--- config.mk ---
export PLATFORM = asap7
export DESIGN_NAME = writeback_unit
export DESIGN_NICKNAME = d
export VERILOG_FILES = /design/src/rtl/writeback_unit.sv
export SDC_FILE = /design/constraint.sdc
export NUM_CORES = 1
export LEC_CHECK = 0
export ABC_AREA = 1
export BUFFER_PORTS_ARGS = -buffer_cell BUFx2_ASAP7_75t_R
export CORE_MARGIN = 2.5
export CORE_UTILIZATION = 33
export CORNER = TC
export DETAILED_ROUTE_END_ITERATION = 10
export PLACE_DENSITY_LB_ADDON = 0.2
export SLEW_MARGIN = 20
export SYNTH_ARGS = -nofsm -noshare
export SYNTH_HDL_FRONTEND = slang
export SYNTH_SLANG_ARGS = --single-unit
--- constraint.sdc ---
# times in ps, capacitances in fF
create_clock -name clk_i -period 356 [get_ports clk_i]
set_clock_uncertainty 5 [all_clocks]
set_input_delay 35.6 -clock clk_i [delete_from_list [all_inputs] [get_ports clk_i]]
set_output_delay 35.6 -clock clk_i [all_outputs]
set_load 3 [all_outputs]
--- src/rtl/writeback_unit.sv ---
// ---------------------------------------------------------------------------
// writeback_unit
//   Arbitrates ALU and LSU results onto a single registered register-file
//   write port and tracks registers with outstanding long-latency writes.
//
//   LSU wins by default. After two consecutive ALU stalls, the ALU is forced
//   through for one cycle so it cannot starve.
//
//   Ports
//     clk_i, rst_n_i                      clock, async active-low reset
//     alu_valid_i/alu_rd_i/alu_data_i     ALU result offer
//     alu_ready_o                         ALU result accepted this cycle
//     lsu_valid_i/lsu_rd_i/lsu_data_i     LSU result offer
//     lsu_ready_o                         LSU result accepted this cycle
//     pend_set_i/pend_rd_i                long-latency op issued to pend_rd_i
//     chk_rs1_i/chk_rs2_i/chk_rd_i        decode registers to hazard-check
//     hazard_o                            a checked register is pending
//     rf_wen_o/rf_waddr_o/rf_wdata_o      registered register-file write port
//
//   Optional feature, enabled by defining WB_BYPASS_EN:
//     byp_valid_o/byp_addr_o/byp_data_o   mirror of the write port. Also, the
//     register being written this cycle is not reported as a hazard.
// ---------------------------------------------------------------------------
module writeback_unit #(
  parameter int unsigned AWIDTH = 5,
  parameter int unsigned DWIDTH = 32
) (
  input  logic              clk_i,
  input  logic              rst_n_i,
  input  logic              alu_valid_i,
  input  logic [AWIDTH-1:0] alu_rd_i,
  input  logic [DWIDTH-1:0] alu_data_i,
  output logic              alu_ready_o,
  input  logic              lsu_valid_i,
  input  logic [AWIDTH-1:0] lsu_rd_i,
  input  logic [DWIDTH-1:0] lsu_data_i,
  output logic              lsu_ready_o,
  input  logic              pend_set_i,
  input  logic [AWIDTH-1:0] pend_rd_i,
  input  logic [AWIDTH-1:0] chk_rs1_i,
  input  logic [AWIDTH-1:0] chk_rs2_i,
  input  logic [AWIDTH-1:0] chk_rd_i,
  output logic              hazard_o,
  output logic              rf_wen_o,
  output logic [AWIDTH-1:0] rf_waddr_o,
  output logic [DWIDTH-1:0] rf_wdata_o
`ifdef WB_BYPASS_EN
  ,
  output logic              byp_valid_o,
  output logic [AWIDTH-1:0] byp_addr_o,
  output logic [DWIDTH-1:0] byp_data_o
`endif
);

  localparam int unsigned NREG       = 2 ** AWIDTH;
  localparam logic [1:0]  STARVE_MAX = 2'd2;

  logic [1:0]        starve_q, starve_d;
  logic              alu_force;
  logic              alu_xfer, lsu_xfer;
  logic [NREG-1:0]   pend_q, pend_d;
  logic [NREG-1:0]   hz_mask;
  logic              wr_en_d;
  logic [AWIDTH-1:0] wr_addr_d;
  logic [DWIDTH-1:0] wr_data_d;

  // Arbitration: readies depend only on valids and the starvation counter.
  assign alu_force   = (starve_q == STARVE_MAX);
  assign lsu_ready_o = lsu_valid_i & ~alu_force;
  assign alu_ready_o = ~lsu_valid_i | alu_force;
  assign alu_xfer    = alu_valid_i & alu_ready_o;
  assign lsu_xfer    = lsu_valid_i & lsu_ready_o;

  // Count consecutive ALU stalls; saturates naturally since force grants ALU.
  always_comb begin
    starve_d = starve_q;
    if (!alu_valid_i || alu_xfer) begin
      starve_d = 2'd0;
    end else begin
      starve_d = starve_q + 2'd1;
    end
  end

  // Select the accepted result; the two transfers are mutually exclusive.
  always_comb begin
    wr_en_d   = 1'b0;
    wr_addr_d = alu_rd_i;
    wr_data_d = alu_data_i;
    if (lsu_xfer) begin
      wr_en_d   = (lsu_rd_i != '0);
      wr_addr_d = lsu_rd_i;
      wr_data_d = lsu_data_i;
    end else if (alu_xfer) begin
      wr_en_d   = (alu_rd_i != '0);
    end
  end

  // Pending scoreboard: LSU completion clears, issue sets, set wins.
  always_comb begin
    pend_d = pend_q;
    if (lsu_xfer) begin
      pend_d[lsu_rd_i] = 1'b0;
    end
    if (pend_set_i) begin
      pend_d[pend_rd_i] = 1'b1;
    end
    pend_d[0] = 1'b0;
  end

  // Hazard lookup against current state.
  always_comb begin
    hz_mask = pend_q;
`ifdef WB_BYPASS_EN
    if (rf_wen_o) begin
      hz_mask[rf_waddr_o] = 1'b0;
    end
`endif
    hazard_o = hz_mask[chk_rs1_i] | hz_mask[chk_rs2_i] | hz_mask[chk_rd_i];
  end

  // State and write-port registers; address/data only move on a real write.
  always_ff @(posedge clk_i or negedge rst_n_i) begin
    if (!rst_n_i) begin
      starve_q   <= 2'd0;
      pend_q     <= '0;
      rf_wen_o   <= 1'b0;
      rf_waddr_o <= '0;
      rf_wdata_o <= '0;
    end else begin
      starve_q <= starve_d;
      pend_q   <= pend_d;
      rf_wen_o <= wr_en_d;
      if (wr_en_d) begin
        rf_waddr_o <= wr_addr_d;
        rf_wdata_o <= wr_data_d;
      end
    end
  end

`ifdef WB_BYPASS_EN
  assign byp_valid_o = rf_wen_o;
  assign byp_addr_o  = rf_waddr_o;
  assign byp_data_o  = rf_wdata_o;
`endif

endmodule

--- asap7_excerpts/config.mk ---
# From asap7/config.mk (excerpt)
# A value set with ?= is a default, which the design's own settings replace.
export DONT_USE_CELLS          = *x1p*_ASAP7* *xp*_ASAP7*
export DONT_USE_CELLS          += SDF* ICG*
export PLACE_DENSITY ?= 0.60
export MIN_ROUTING_LAYER       ?= M2
export MIN_CLK_ROUTING_LAYER   ?= M4
export MAX_ROUTING_LAYER       ?= M7
--- asap7_excerpts/tech.lef ---
# From asap7/lef/asap7_tech_1x_201209.lef (excerpt)
LAYER M1
  TYPE ROUTING ;
  DIRECTION VERTICAL ;
  PITCH 0.036 ;
  WIDTH 0.018 ;
END M1
LAYER M2
  TYPE ROUTING ;
  DIRECTION HORIZONTAL ;
  WIDTH 0.018 ;
  PITCH 0.045 0.036 ;
END M2
LAYER M3
  TYPE ROUTING ;
  DIRECTION VERTICAL ;
  PITCH 0.036 ;
  WIDTH 0.018 ;
END M3
LAYER M4
  TYPE ROUTING ;
  DIRECTION HORIZONTAL ;
  PITCH 0.048 ;
  WIDTH 0.024 ;
END M4
LAYER M5
  TYPE ROUTING ;
  DIRECTION VERTICAL ;
  PITCH 0.048 ;
  WIDTH 0.024 ;
END M5
LAYER M6
  TYPE ROUTING ;
  DIRECTION HORIZONTAL ;
  PITCH 0.064 ;
  WIDTH 0.032 ;
END M6
LAYER M7
  TYPE ROUTING ;
  DIRECTION VERTICAL ;
  PITCH 0.064 ;
  WIDTH 0.032 ;
  TYPE ROUTING ;
  DIRECTION VERTICAL ;
END M7
# From asap7/lef/asap7sc7p5t_28_R_1x_220121a.lef (excerpt)
SITE asap7sc7p5t
  CLASS CORE ;
  SIZE 0.054 BY 0.270 ;
END asap7sc7p5t
--- asap7_excerpts/setRC.tcl ---
# From asap7/setRC.tcl (excerpt)
# kohm/um and fF/um, for estimates until the routed wires are extracted.
set_layer_rc -layer M2 -resistance 4.62311E-02 -capacitance 1.84542E-01
set_layer_rc -layer M3 -resistance 3.63251E-02 -capacitance 1.53955E-01
set_layer_rc -layer M4 -resistance 2.03083E-02 -capacitance 1.89434E-01
set_layer_rc -layer M5 -resistance 1.93005E-02 -capacitance 1.71593E-01
set_layer_rc -layer M6 -resistance 1.18619E-02 -capacitance 1.76146E-01
set_layer_rc -layer M7 -resistance 1.25311E-02 -capacitance 1.47030E-01
set_wire_rc -signal -resistance 3.23151E-02 -capacitance 1.73323E-01
set_wire_rc -clock -resistance 5.13971E-02 -capacitance 1.44549E-01
--- asap7_excerpts/cells.lib ---
/* An excerpt, not the whole library; the values are those that the flow read. Cells: for some kinds
   of gate, the type with the most total area after synthesis (run 1). It also covers part of the
   worst setup path after synthesis (run 1). Some of that path's arcs have their delay table, in
   full. Further tables are examples, with their first few index points only. All files have the
   units and conditions of the first. Other cells, attributes and tables are omitted. */
/* asap7/lib/NLDM/asap7sc7p5t_AO_RVT_TT_nldm_211120.lib.gz */
library (asap7sc7p5t_AO_RVT_TT_nldm_211120) {
  delay_model : table_lookup;
  capacitive_load_unit (1,ff);
  leakage_power_unit : "1pW";
  time_unit : "1ps";
  voltage_unit : "1V";
  nom_temperature : 25;
  nom_voltage : 0.7;
  operating_conditions (PVT_0P7V_25C) {
    process : 1;
    temperature : 25;
    voltage : 0.7;
  }
  cell (AO21x1_ASAP7_75t_R) {
    area : 0.08748;
    leakage_power () {
      value : 121.333;
    }
    pin (Y) {
      direction : output;
      function : "(A1 * A2) + (B)";
    }
    pin (A1) {
      direction : input;
      capacitance : 0.556025;
    }
    pin (A2) {
      direction : input;
      capacitance : 0.57002;
    }
    pin (B) {
      direction : input;
      capacitance : 0.570737;
    }
  }
}
/* asap7/lib/NLDM/asap7sc7p5t_INVBUF_RVT_TT_nldm_220122.lib.gz */
library (asap7sc7p5t_INVBUF_RVT_TT_nldm_211120) {
  lu_table_template (delay_template_7x7_x1) {
    variable_1 : input_net_transition;
    variable_2 : total_output_net_capacitance;
  }
  cell (INVx2_ASAP7_75t_R) {
    area : 0.05832;
    pin (Y) {
      direction : output;
      function : "!A";
      timing () {
        related_pin : "A";
        timing_sense : negative_unate;
        timing_type : combinational;
        cell_rise (delay_template_7x7_x1) {
          index_1 ("5, 10, 20, 40, 80, 160, 320");
          index_2 ("1.44, 2.88, 5.76, 11.52, 23.04, 46.08, 92.16");
          values ( \
            "6.49347, 9.41474, 15.2047, 26.5584, 49.3146, 94.8683, 185.85", \
            "8.27935, 11.1874, 16.9408, 28.3718, 51.0889, 96.5722, 187.521", \
            "11.0707, 14.8192, 20.7805, 32.1129, 54.7735, 100.292, 191.147", \
            "14.8689, 20.0835, 27.8112, 39.6002, 62.1793, 107.58, 198.812", \
            "20.0249, 27.2426, 38.1003, 53.869, 77.4781, 122.866, 213.88", \
            "27.0267, 36.9854, 52.263, 74.0819, 105.708, 153.744, 243.782", \
            "36.7686, 50.5268, 71.2707, 101.886, 145.512, 209.626, 305.512" \
          );
        }
      }
    }
    pin (A) {
      direction : input;
      capacitance : 1.19281;
    }
  }
}
/* asap7/lib/NLDM/asap7sc7p5t_OA_RVT_TT_nldm_211120.lib.gz */
library (asap7sc7p5t_OA_RVT_TT_nldm_211120) {
  lu_table_template (delay_template_7x7_x1) {
    variable_1 : input_net_transition;
    variable_2 : total_output_net_capacitance;
  }
  cell (OAI21x1_ASAP7_75t_R) {
    area : 0.11664;
    leakage_power () {
      value : 140.085;
    }
    pin (Y) {
      direction : output;
      function : "(!A1 * !A2) + (!B)";
      timing () {
        related_pin : "A2";
        timing_sense : negative_unate;
        timing_type : combinational;
        cell_fall (delay_template_7x7_x1) {
          index_1 ("5, 10, 20, 40, 80, 160, 320");
          index_2 ("0.72, 1.44, 2.88, 5.76, 11.52, 23.04, 46.08");
          values ( \
            "7.93771, 10.0274, 14.1564, 22.3488, 38.6922, 71.3622, 136.674", \
            "9.15038, 11.2579, 15.4091, 23.6117, 39.9646, 72.624, 137.934", \
            "11.1191, 13.4981, 17.8524, 26.0543, 42.4635, 75.1129, 140.378", \
            "14.0621, 16.9359, 21.9755, 30.9006, 47.2554, 79.7916, 145.194", \
            "17.9028, 21.7487, 28.0838, 38.6772, 56.7831, 89.4328, 155.082", \
            "22.6691, 27.8013, 36.4449, 50.1675, 72.1214, 108.749, 174.267", \
            "28.2211, 35.3071, 47.0391, 65.5644, 94.2023, 138.655, 212.516" \
          );
        }
      }
    }
    pin (A1) {
      direction : input;
      capacitance : 1.1124;
    }
    pin (A2) {
      direction : input;
      capacitance : 0.952497;
    }
    pin (B) {
      direction : input;
      capacitance : 1.25069;
    }
  }
}
/* asap7/lib/NLDM/asap7sc7p5t_SEQ_RVT_TT_nldm_220123.lib */
library (asap7sc7p5t_SEQ_RVT_TT_nldm_220123) {
  lu_table_template (delay_template_7x7) {
    variable_1 : input_net_transition;
    variable_2 : total_output_net_capacitance;
  }
  power_lut_template (passive_power_template_7x1) {
    variable_1 : input_transition_time;
  }
  cell (DFFASRHQNx1_ASAP7_75t_R) {
    area : 0.37908;
    leakage_power () {
      value : 288.555;
    }
    pin (QN) {
      direction : output;
      function : "IQN";
      timing () {
        related_pin : "CLK";
        timing_sense : non_unate;
        timing_type : rising_edge;
        cell_fall (delay_template_7x7) {
          index_1 ("5, 10, 20, 40, 80, 160, 320");
          index_2 ("0.72, 1.44, 2.88, 5.76, 11.52, 23.04, 46.08");
          values ( \
            "52.3163, 58.133, 67.2161, 80.6453, 102.26, 141.037, 216.121", \
            "54.0278, 59.8579, 68.9454, 82.3745, 103.994, 142.767, 217.848", \
            "57.3852, 63.2169, 72.3062, 85.7377, 107.359, 146.133, 221.215", \
            "63.0432, 68.8819, 77.9739, 91.4094, 113.046, 151.79, 226.828", \
            "71.2421, 77.1001, 86.1947, 99.6339, 121.274, 160.028, 235.072", \
            "82.509, 88.3227, 97.4044, 110.844, 132.466, 171.227, 246.26", \
            "97.6352, 103.419, 112.47, 125.896, 147.549, 186.348, 261.403" \
          );
        }
      }
    }
    pin (CLK) {
      direction : input;
      capacitance : 0.462899;
      internal_power () {
        when : "(!D * !RESETN * !SETN * !QN)";
        rise_power (passive_power_template_7x1) {
          index_1 ("5, 10");
          values ( \
            "0.267014, 0.264108" \
          );
        }
      }
    }
    pin (D) {
      direction : input;
      capacitance : 0.561679;
    }
    pin (RESETN) {
      direction : input;
      capacitance : 0.73979;
    }
    pin (SETN) {
      direction : input;
      capacitance : 1.07945;
    }
    ff (IQN,IQNN) {
      clear : "!SETN";
      clocked_on : "CLK";
      next_state : "!D";
      preset : "!RESETN";
    }
  }
}
/* asap7/lib/NLDM/asap7sc7p5t_SIMPLE_RVT_TT_nldm_211120.lib.gz */
library (asap7sc7p5t_SIMPLE_RVT_TT_nldm_211120) {
  cell (AND2x2_ASAP7_75t_R) {
    area : 0.08748;
    leakage_power () {
      value : 149.786;
    }
    pin (Y) {
      direction : output;
      function : "(A * B)";
    }
    pin (A) {
      direction : input;
      capacitance : 0.483326;
    }
    pin (B) {
      direction : input;
      capacitance : 0.526322;
    }
  }
  cell (NOR2x1_ASAP7_75t_R) {
    area : 0.08748;
    leakage_power () {
      value : 82.0628;
    }
    pin (Y) {
      direction : output;
      function : "(!A * !B)";
    }
    pin (A) {
      direction : input;
      capacitance : 1.00136;
    }
    pin (B) {
      direction : input;
      capacitance : 1.01718;
    }
  }
}
# Yosys cells after proc, flatten, opt, wreduce, memory -nomap -nowiden
# Index checks and enable logic that the tools add are counted.
# totals
regBits,71
output_inout_bits,41
wordCells,48
# op_classes
addsub,1
magnitude_cmp,7
n_eq_ne,1
n_mux,17
n_bitwise,11
n_reduce_logical,6
# op_table
operator,n
$mux W32,3
$and A32 B32 Y32,1
$not A32 Y32,1
$or A32 B32 Y32,1
$lt A5 B6 Y1 const B,5
$bmux W1 S5,3
$demux W1 S5,2
$ge A5 B1 Y1 const B,2
$reduce_bool A5 Y1,2
$mux W1,7
$mux W5,1
$and A1 B1 Y1,3
$or A1 B1 Y1,3
$add A2 B1 Y2 const B,1
$eq A2 B2 Y1 const B,1
$logic_and A1 B1 Y1,2
$mux W2,1
$not A1 Y1,2
$logic_not A1 Y1,1
$logic_or A1 B1 Y1,1

# Longest topological paths before layout
# Gate-level depths: netlist (run 1).
# logic_depth
word_depth,9
ltp_mapped,10
ltp_nobuf,8

# Worst setup path before layout (run 1)
# No wires, ideal clock.
# synth_timing
path_type,register -> register
startpoint,reg starve_q[0]
endpoint,reg rf_wdata_o[10]
t_arrival_ps,257.2
required_time_ps,331.9
setup_slack_ps,74.7
stages_incl_launch_ff,10
period_less_slack_ps,281.3
cell_sequence,DFFASRHQNx1 -> INVx1 -> OAI21x1 -> OR3x1 -> INVx2 -> AOI22x1 -> BUFx6f -> BUFx6f -> NOR2x1 -> AO21x1
# synth_between
elab_chain_cells,5
# synth_rtl
item,line_no,source
from (decl),58,"logic [1:0] starve_q, starve_d;"
from (signal assigned),130,starve_q <= starve_d;
$eq A2 B2 Y1 *,68,assign alu_force = (starve_q == STARVE_MAX);
$or A1 B1 Y1 / $not A1 Y1 (equally long branches),"70, 69",
$and A1 B1 Y1 (on tied branches),"71, 69",
$mux W1 / $and A1 B1 Y1 (equally long branches),"93, 72",
$mux W1 / $mux W32 (equally long branches),89,if (lsu_xfer) begin
to (signal assigned),135,rf_wdata_o <= wr_data_d;
to (decl),46,output logic [DWIDTH-1:0] rf_wdata_o
# Every way passes the cells marked *; elsewhere a longest branch is shown, timed or not.
# A chain may end at the register's enable or synchronous reset.

# Final worst setup path (run 1)
# layout_timing
startpoint,"reg pend_q[29], in the netlist hz_mask[29]"
endpoint,out hazard_o
# layout_between
elab_chain_cells,4
# layout_rtl
item,line_no,source
from (decl),61,"logic [NREG-1:0] pend_q, pend_d;"
from (signal assigned),131,pend_q <= pend_d;
$bmux W1 S5,118,hazard_o = hz_mask[chk_rs1_i] | hz_mask[chk_rs2_i] | hz_mask[chk_rd_i];
$mux W1 (implied by the code),118,
$or A1 B1 Y1,118,
$or A1 B1 Y1 *,118,
to (decl),43,"output logic hazard_o,"
# Every way passes the cells marked *; elsewhere a longest branch is shown, timed or not. The select of a mux whose other input is x is not followed.

# Use of the excerpt's cells after synthesis (run 1)
# synth_cells_by_type
cell_type,n,area_um2
DFFASRHQNx1,71,26.915
AO21x1,113,9.885
OAI21x1,79,9.215
NOR2x1,90,7.873
AND2x2,39,3.412
INVx2,1,0.058
types not in the excerpt (15),204,15.892
all cells,597,73.250

# Worst setup path after synthesis (run 1), arc by arc
# No wires, ideal clock.
# synth_path_start
path_type,register -> register
launch_clock_arrival_ps,0.0
# synth_arcs
cell_type,pins,edges,in_slew_ps,load_cap_fF,cell_delay_ps,out_arrival_ps
DFFASRHQNx1,CLK -> QN,rise -> fall,0.0,1.16,54.1,54.1
INVx1,A -> Y,fall -> rise,25.2,1.55,17.1,71.3
OAI21x1,A2 -> Y,rise -> fall,20.1,7.11,29.9,101.2
OR3x1,A -> Y,fall -> fall,48.8,1.19,39.3,140.5
INVx2,A -> Y,fall -> rise,16.0,4.87,17.4,158.0
AOI22x1,B1 -> Y,rise -> fall,24.2,2.27,18.2,176.2
BUFx6f,A -> Y,fall -> fall,33.9,9.18,30.0,206.2
BUFx6f,A -> Y,fall -> fall,15.8,10.15,24.8,231.0
NOR2x1,B -> Y,fall -> rise,16.2,0.56,10.6,241.6
AO21x1,B -> Y,rise -> rise,12.7,0.56,15.6,257.3
# synth_path_end
t_arrival_ps,257.3
required_time_ps,331.9
setup_slack_ps,74.7

==> run summary, run 1 <==
Outcome - finished with violations
Violated checks - negative hold slack
Final setup violation count - 0
WL final - 2060 um
Internal power - 0.469 mW
Area occupied by multi-input gates - 40.1 sq um
Final ANT Viol Nets - 0
Cell mode on critical path - NOR2x1
Static Leak - 56.9 nW
Starting Density - 33.8%
Register area - 26.9 sq um
Routed length on M3 - 863 um
Worst setup EP type - primary output
Reg power frac - 41.7%
Ports - 140
Max Cap Viol - 0
Sequential element share of the synthesized area - 36.7%
DIE AREA - 396 sq um
CTS H-tree lvls - 3
Switching Share - 38.3%
Worst-skew pair later-pin latency - 63 ps
WP buf/inv - 2
M4 wire len - 257 um
Vias in the first global route - 5,654
Critical path required time - 315 ps
Final setup TNS - 0 ps
Startpoint Class - register
CTS Buf Count - 9
DRT iter0 DRCs - 90
Max Fclk - 2960 MHz
Final Max Slew Viols - 0
Port Buf Inserts - 139
DRT Pass-1 Iters - 4
Routed len/inst - 2.26 um
Die Y - 19.9 um
NetSw - 0.291 mW
Worst slew pin tran - 154 ps
Post-Syn Instances - 597
Drt drc - 0
# rows - 54
Clock Pin Slew Worst Setup and Hold Paths - 22 ps
Gr usage total - 6.23%
Mapped Area - 73.3 sq um
Core ar. - 217 sq um
Largest net degree at the start of global routing - 72
Slowest-stage cell, CP - DFFASRHQNx1
WS Path Type - reg2out
CP arrival - 297 ps
HP Class - in2async
Routed vias/inst - 6.51
Fill cell instance count of the final layout - 1,145
CP max stage delay - 74 ps
Period utilization - 94.8%
Via count - 5,943
Sink Count - 71
Maximum VDD drop - 0.00203 V
Cells along the critical path - INVx1 -> AOI211x1 -> NOR2x1 -> OAI21x1 -> AOI21x1 -> NOR2x1 -> NAND3x1 -> BUFx2
Placed Cells - 890
Clock Tree Root - BUFx4
DP Wirelength - 1630 um
Gpl congestion - 0.549
Clk pwr share - 23.9%
Worst path top cell family by delay - flip-flops
Grt ovf - 0
Worst Path Max Fanout - 3
Final hold vios - 1
CTS Buffer Depth - 2
Final worst path period need - 338 ps
Die width - 19.9 um
Pwr Density - 8400 mW/mm^2
M2 wire length - 708 um
Combinational Power Share - 34.4%
First-pass GRT wire length - 3060 um
TritonCTS clock tree - built
Yosys reg bits - 71
RSZ-0062 raised after global routing - no
Max_slew headroom - 51.8%
Nets - 900
WHS - -0.789 ps
Area grow syn2layout - 23.5%
Cell variety after synth - 21
Layout cell share with drive strength beyond 1 - 26.7%
Yosys Warn Count - 1
Syn Area/Cell - 0.123 sq um
Fin cells - 913
Diodes inserted - 0
==> placed cells by master, fill, tap and decap left out, types with 24 or more instances in the layout <==
| cell type | n |
|---|---|
| TIEHIx1 | 71 |
| AOI21x1 | 35 |
| NOR2x1 | 90 |
| DFFASRHQNx1 | 71 |
| NAND2x1 | 24 |
| AO21x1 | 113 |
| OAI21x1 | 79 |
| AND2x2 | 39 |
| INVx1 | 76 |
| BUFx2 | 147 |
==> layout make-up <==
type	count	share of cell area, %
sequential	71	29.8
multi-input combinational	413	44.3
clock buffer	14	2.08
timing repair buffer	158	13.1
inverter	77	3.74
tap	108	3.48
clock inverter	1	0.0806
tie	71	3.43
==> routing by layer <==
metal	up-vias	share of wire (%)	global-route usage (%)
M5	2	11	4.16
M2	3171	34	12.0
M4	125	12	3.76
M1	2285	-	-
M7	-	0	0
M6	0	0	0
M3	360	42	11.0
==> tightest hold or removal path: cells and delay by family <==
| family | cells | cell delay, ps |
|---|---|---|
| buffers and inverters | 3 | 67 |
==> synth_stat cells <==
library cell	number	share of area, %
AO21x1	113	13
NOR2x1	90	11
OAI21x1	79	13
INVx1	76	4.5
DFFASRHQNx1	71	37
AND2x2	39	4.7
AOI21x1	35	5.6
BUFx2	28	2.8
NAND2x1	24	2.9
AND3x1	13	1.6
OR3x1	9	1.1
AOI211x1	5	1.2
BUFx3	4	0.48
BUFx6f	3	0.60
OA21x2	2	0.28
AND4x1	1	0.14
AOI22x1	1	0.20
INVx2	1	0.080
NAND3x1	1	0.22
OR4x1	1	0.14
TIEHIx1	1	0.060
==> power by group through the flow <==
| stage | clock network, mW | logic [mW] | registers, mW |
|---|---|---|---|
| 6_report | 0.182 | 0.261 | 0.317 |
| 5_1_grt | 0.192 | 0.276 | 0.320 |
| 4_1_cts | 0.185 | 0.262 | 0.317 |
| 3_5_place_dp | 0 | 0.261 | 0.322 |
| 3_3_place_gp | 0 | 0.258 | 0.322 |
| 2_1_floorplan | 0 | 0.204 | 0.302 |
==> through the flow <==
| stage | area [sq um] | utilization, % | setup slack, ps | power (mW) |
|---|---|---|---|---|
| 6_report | 90.4 | 41.8 | 18.5 | 0.760 |
| 5_1_grt | 90.4 | 41.8 | 1.81 | 0.788 |
| 4_1_cts | 90.1 | 41.6 | 1.99 | 0.764 |
| 3_5_place_dp | 87.8 | 40.6 | 53.0 | 0.583 |
| 3_3_place_gp | 87.8 | 40.6 | 61.5 | 0.581 |
| 2_1_floorplan | 76.3 | - | 74.7 | 0.505 |
==> path summary, 6_finish.rpt <==
path | start | to | slack (ps) | cells past startpoint
worst max-delay path | hz_mask[29]$_DFF_PN0_ | hazard_o | 18 | 8
worst min-delay path | rst_n_i | rf_wdata_o[1]$_DFFE_PN0P_ | -0.8 | 3
worst max register to register | starve_q[0]$_DFF_PN0_ | rf_wdata_o[2]$_DFFE_PN0P_ | 70 | 8
worst min register to register | starve_q[0]$_DFF_PN0_ | starve_q[0]$_DFF_PN0_ | 59 | 1
max in group asynchronous | rst_n_i | rf_wdata_o[12]$_DFFE_PN0P_ | 292 | 3
min in group clk_i | lsu_data_i[4] | rf_wdata_o[4]$_DFFE_PN0P_ | 4 | 3
==> cells by family after synthesis <==
| kind of cell | after synthesis | share of synthesized area [%] |
|---|---|---|
| compound gates | 235 | 33.3 |
| buf+inv | 112 | 8.48 |
| flops | 71 | 36.7 |
| other cells | 1 | 0.0597 |
| simple gates | 178 | 21.4 |
==> flip-flops by register name, summed over array words and instances (netlist names) <==
register	count
hz_mask	31
rf_waddr_o	5
rf_wdata_o	32
rf_wen_o	1
starve_q	2
==> timing repair <==
| action | in CTS | in global routing |
|---|---|---|
| pin swaps | 0 | 0 |
| setup buffers | 0 | 0 |
| hold buffers | 4 | 4 |
| setup endpoints to repair | 1 | 1 |
| endpoints found under the hold margin | 71 | 4 |
| gates resized for setup | 1 | 3 |
Power figures use the tool's default switching activity.
==> inputs of run 2 (changes only) <==
BUFFER_PORTS_ARGS = -buffer_cell BUFx4_ASAP7_75t_R   (was -buffer_cell BUFx2_ASAP7_75t_R)
==> run 2 against run 1 <==
Against the previous run: the flow now finishes without violations; setup slack lost 0.92 ps; hold slack gained 10 ps; sequential share of layout area shrank 0.99 points; critical path type unchanged; largest power group unchanged.
==> run summary, run 2 (same netlist as run 1, synthesis figures left out) <==
Outcome - completed
Diodes inserted - 0 (unchanged)
Largest Register - rf_wdata_o
HP Class - in2async
Max_slew headroom - 41.0% (-11 points)
Max Fclk - 2950 MHz (-0.27%)
Final setup violation count - 0 (unchanged)
DP Wirelength - 1690 um (+3.8%)
Fill cell instance count of the final layout - 1,185 (+3.5%)
WL final - 2100 um (+1.7%)
Port Buf Inserts - 139 (unchanged)
Drt drc - 0 (unchanged)
Ports - 140 (unchanged)
Fin cells - 903 (-1.1%)
Final worst path period need - 338 ps (+0.924 ps)
Commonest non-fill, non-tap cell in the layout - BUFx4
Gr usage total - 6.31% (+0.082 points)
Placed cell areas - 91.6 sq um (+4.3%)
Worst setup EP type - primary output
Area grow syn2layout - 27.7%
Placed Cells - 887 (-0.34%)
Cell mode on critical path - NAND2x1
Worst R2R End - rf_wdata_o[20]$_DFFE_PN0P_
Total power draw - 0.758 mW (-0.24%)
Gpl congestion - 0.551 (+0.36%)
WHS - 9.68 ps (+10.5 ps)
Worst setup endpoint - hazard_o
Max FFs per register - 32 (unchanged)
Core ar. - 217 sq um (unchanged)
R2R depth - 8 (unchanged)
Clock Tree Root - BUFx4
Nets - 892 (-0.89%)
CP max stage delay - 87 ps (+13 ps)
Via count - 5,948 (+0.084%)
Grt ovf - 0 (unchanged)
Commonest non-fill, non-tap cells in the layout - 148 x BUFx4, 113 x AO21x1, 90 x NOR2x1, 79 x OAI21x1, 76 x INVx1
Period utilization - 95.1% (+0.26 points)
Worst-skew pair later-pin latency - 62 ps (about the same)
Design Area, Final - 93.6 sq um (+3.5%)
CP arrival - 298 ps (about the same)
Layout cell share with drive strength beyond 1 - 25.8% (-0.92 points)
DIE AREA - 396 sq um (unchanged)
RSZ-0062 raised after global routing - no
Final hold vios - 0 (-1)
Sink Count - 71 (unchanged)
Maximum VDD drop - 0.00196 V (-3.4%)
CP Depth - 8 (unchanged)
Worst slew pin tran - 189 ps (+34.7 ps)
Worst path top cell family by delay - flip-flops
DRT Pass-1 Iters - 4 (unchanged)
Static Leak - 62.9 nW (+11%)
Postcts setup bufs - 0 (unchanged)
Max Cap Viol - 0 (unchanged)
Worst Path Max Fanout - 4 (+1)
Final Max Slew Viols - 0 (unchanged)
CTS Buf Count - 9 (unchanged)
CTS Buffer Depth - 2 (unchanged)
WP buf/inv - 1 (-1)
Routed len/inst - 2.33 um (+2.9%)
Pwr Density - 8100 mW/mm^2 (-3.6%)
Crit Reg-Reg Startpoint - starve_q[0]$_DFF_PN0_
Final ANT Viol Nets - 0 (unchanged)
Vias in the first global route - 5,676 (+0.39%)
CTS H-tree lvls - 3 (unchanged)
# rows - 54 (unchanged)
Die Y - 19.9 um (unchanged)
Starting Density - 33.8% (unchanged)
TritonCTS clock tree - built
Die width - 19.9 um (unchanged)
DRT iter0 DRCs - 118 (+31%)
First-pass GRT wire length - 3100 um (+1.0%)
WS Path Type - reg2out
Internal reg-to-reg setup slack - 63 ps (-7 ps)
Largest net degree at the start of global routing - 72 (unchanged)
Startpoint Class - register
Slowest-stage cell, CP - DFFASRHQNx1
Cells along the critical path - NAND2x1 -> AOI21x1 -> NAND2x1 -> AOI21x1 -> NAND2x1 -> OAI21x1 -> NAND3x1 -> BUFx4
Final setup TNS - 0 ps (unchanged)
Critical path required time - 315 ps (about the same)
Critical path origin - hz_mask[7]$_DFF_PN0_
Routed vias/inst - 6.59 (+1.2%)
Clock Pin Slew Worst Setup and Hold Paths - 21 ps (about the same)
==> run 2: changes by cell type in the layout (fill, tap and decap cells not counted) <==
cell,delta
BUFx4,+139
BUFx2,-144
BUFx3,-3
BUFx10,-2
BUFx6f,-2
INVx3,-1
BUFx4f,+1
BUFx8,+2
==> run 2: metrics by stage <==
step	util, %	worst slack [ps]
after floorplan	-	74.7
after global placement	42.3	52.0
after detailed placement	42.3	46.9
after CTS	43.2	9.80
after global routing	43.2	0.603
final	43.2	17.6
==> run 2: layer usage <==
metal  vias to the layer above  part of all wire, %  wire length [um]  global-route usage, %
M1                        2267                    -                 -                      -
M2                        3202                   34               708                   12.1
M6                           0                    0                 0                      0
M4                         115                   13               278                   4.16
M5                           0                   11               231                   4.05
M7                           -                    0                 0                      0
M3                         364                   42               882                   11.1
==> run 2: what timing repair did <==
item,4_1_cts,5_1_grt
gates resized for setup,0,2
hold buffers,3,0
endpoints found under the hold margin,4,0
setup endpoints to repair,0,1
==> run 2: layout make-up <==
type	count	area (sq um)	share of cell area, %
clock buffers	13	1.65	1.76
flip-flops and latches	71	26.9	28.8
multi-input cells	413	40.1	42.8
repair buffers	150	15.3	16.3
well taps	108	3.15	3.37
inverters	77	3.38	3.62
tie cells	71	3.11	3.32
==> run 2: worst register-to-register path, stage delays in order, from the launching register on <==
cell and delay (ps):
DFFASRHQNx1 64, INVx1 19, OAI21x1 14, OR3x1 32, INVx2 22, AOI22x1 21, BUFx3 53, NOR2x1 27
AO21x1 20
==> run 2: power by group <==
part	switching [mW]	internal [mW]
Sequential	0.0638	0.253
Clock	0.0751	0.0851
Combinational	0.146	0.135
==> run 2: worst min path at each step <==
stage / start / endpoint / slack (ps) / depth (start not counted)
after detailed placement: starve_q[0]$_DFF_PN0_ / starve_q[0]$_DFF_PN0_ / 62 / 1
final: rst_n_i / rf_wdata_o[1]$_DFFE_PN0P_ / 10 / 2
after global placement: starve_q[0]$_DFF_PN0_ / starve_q[0]$_DFF_PN0_ / 59 / 1
after CTS: lsu_valid_i / starve_q[1]$_DFF_PN0_ / 9 / 3
after global routing: lsu_data_i[10] / rf_wdata_o[10]$_DFFE_PN0P_ / 7 / 3
after floorplan: rst_n_i / hz_mask[10]$_DFF_PN0_ / 9 / 0
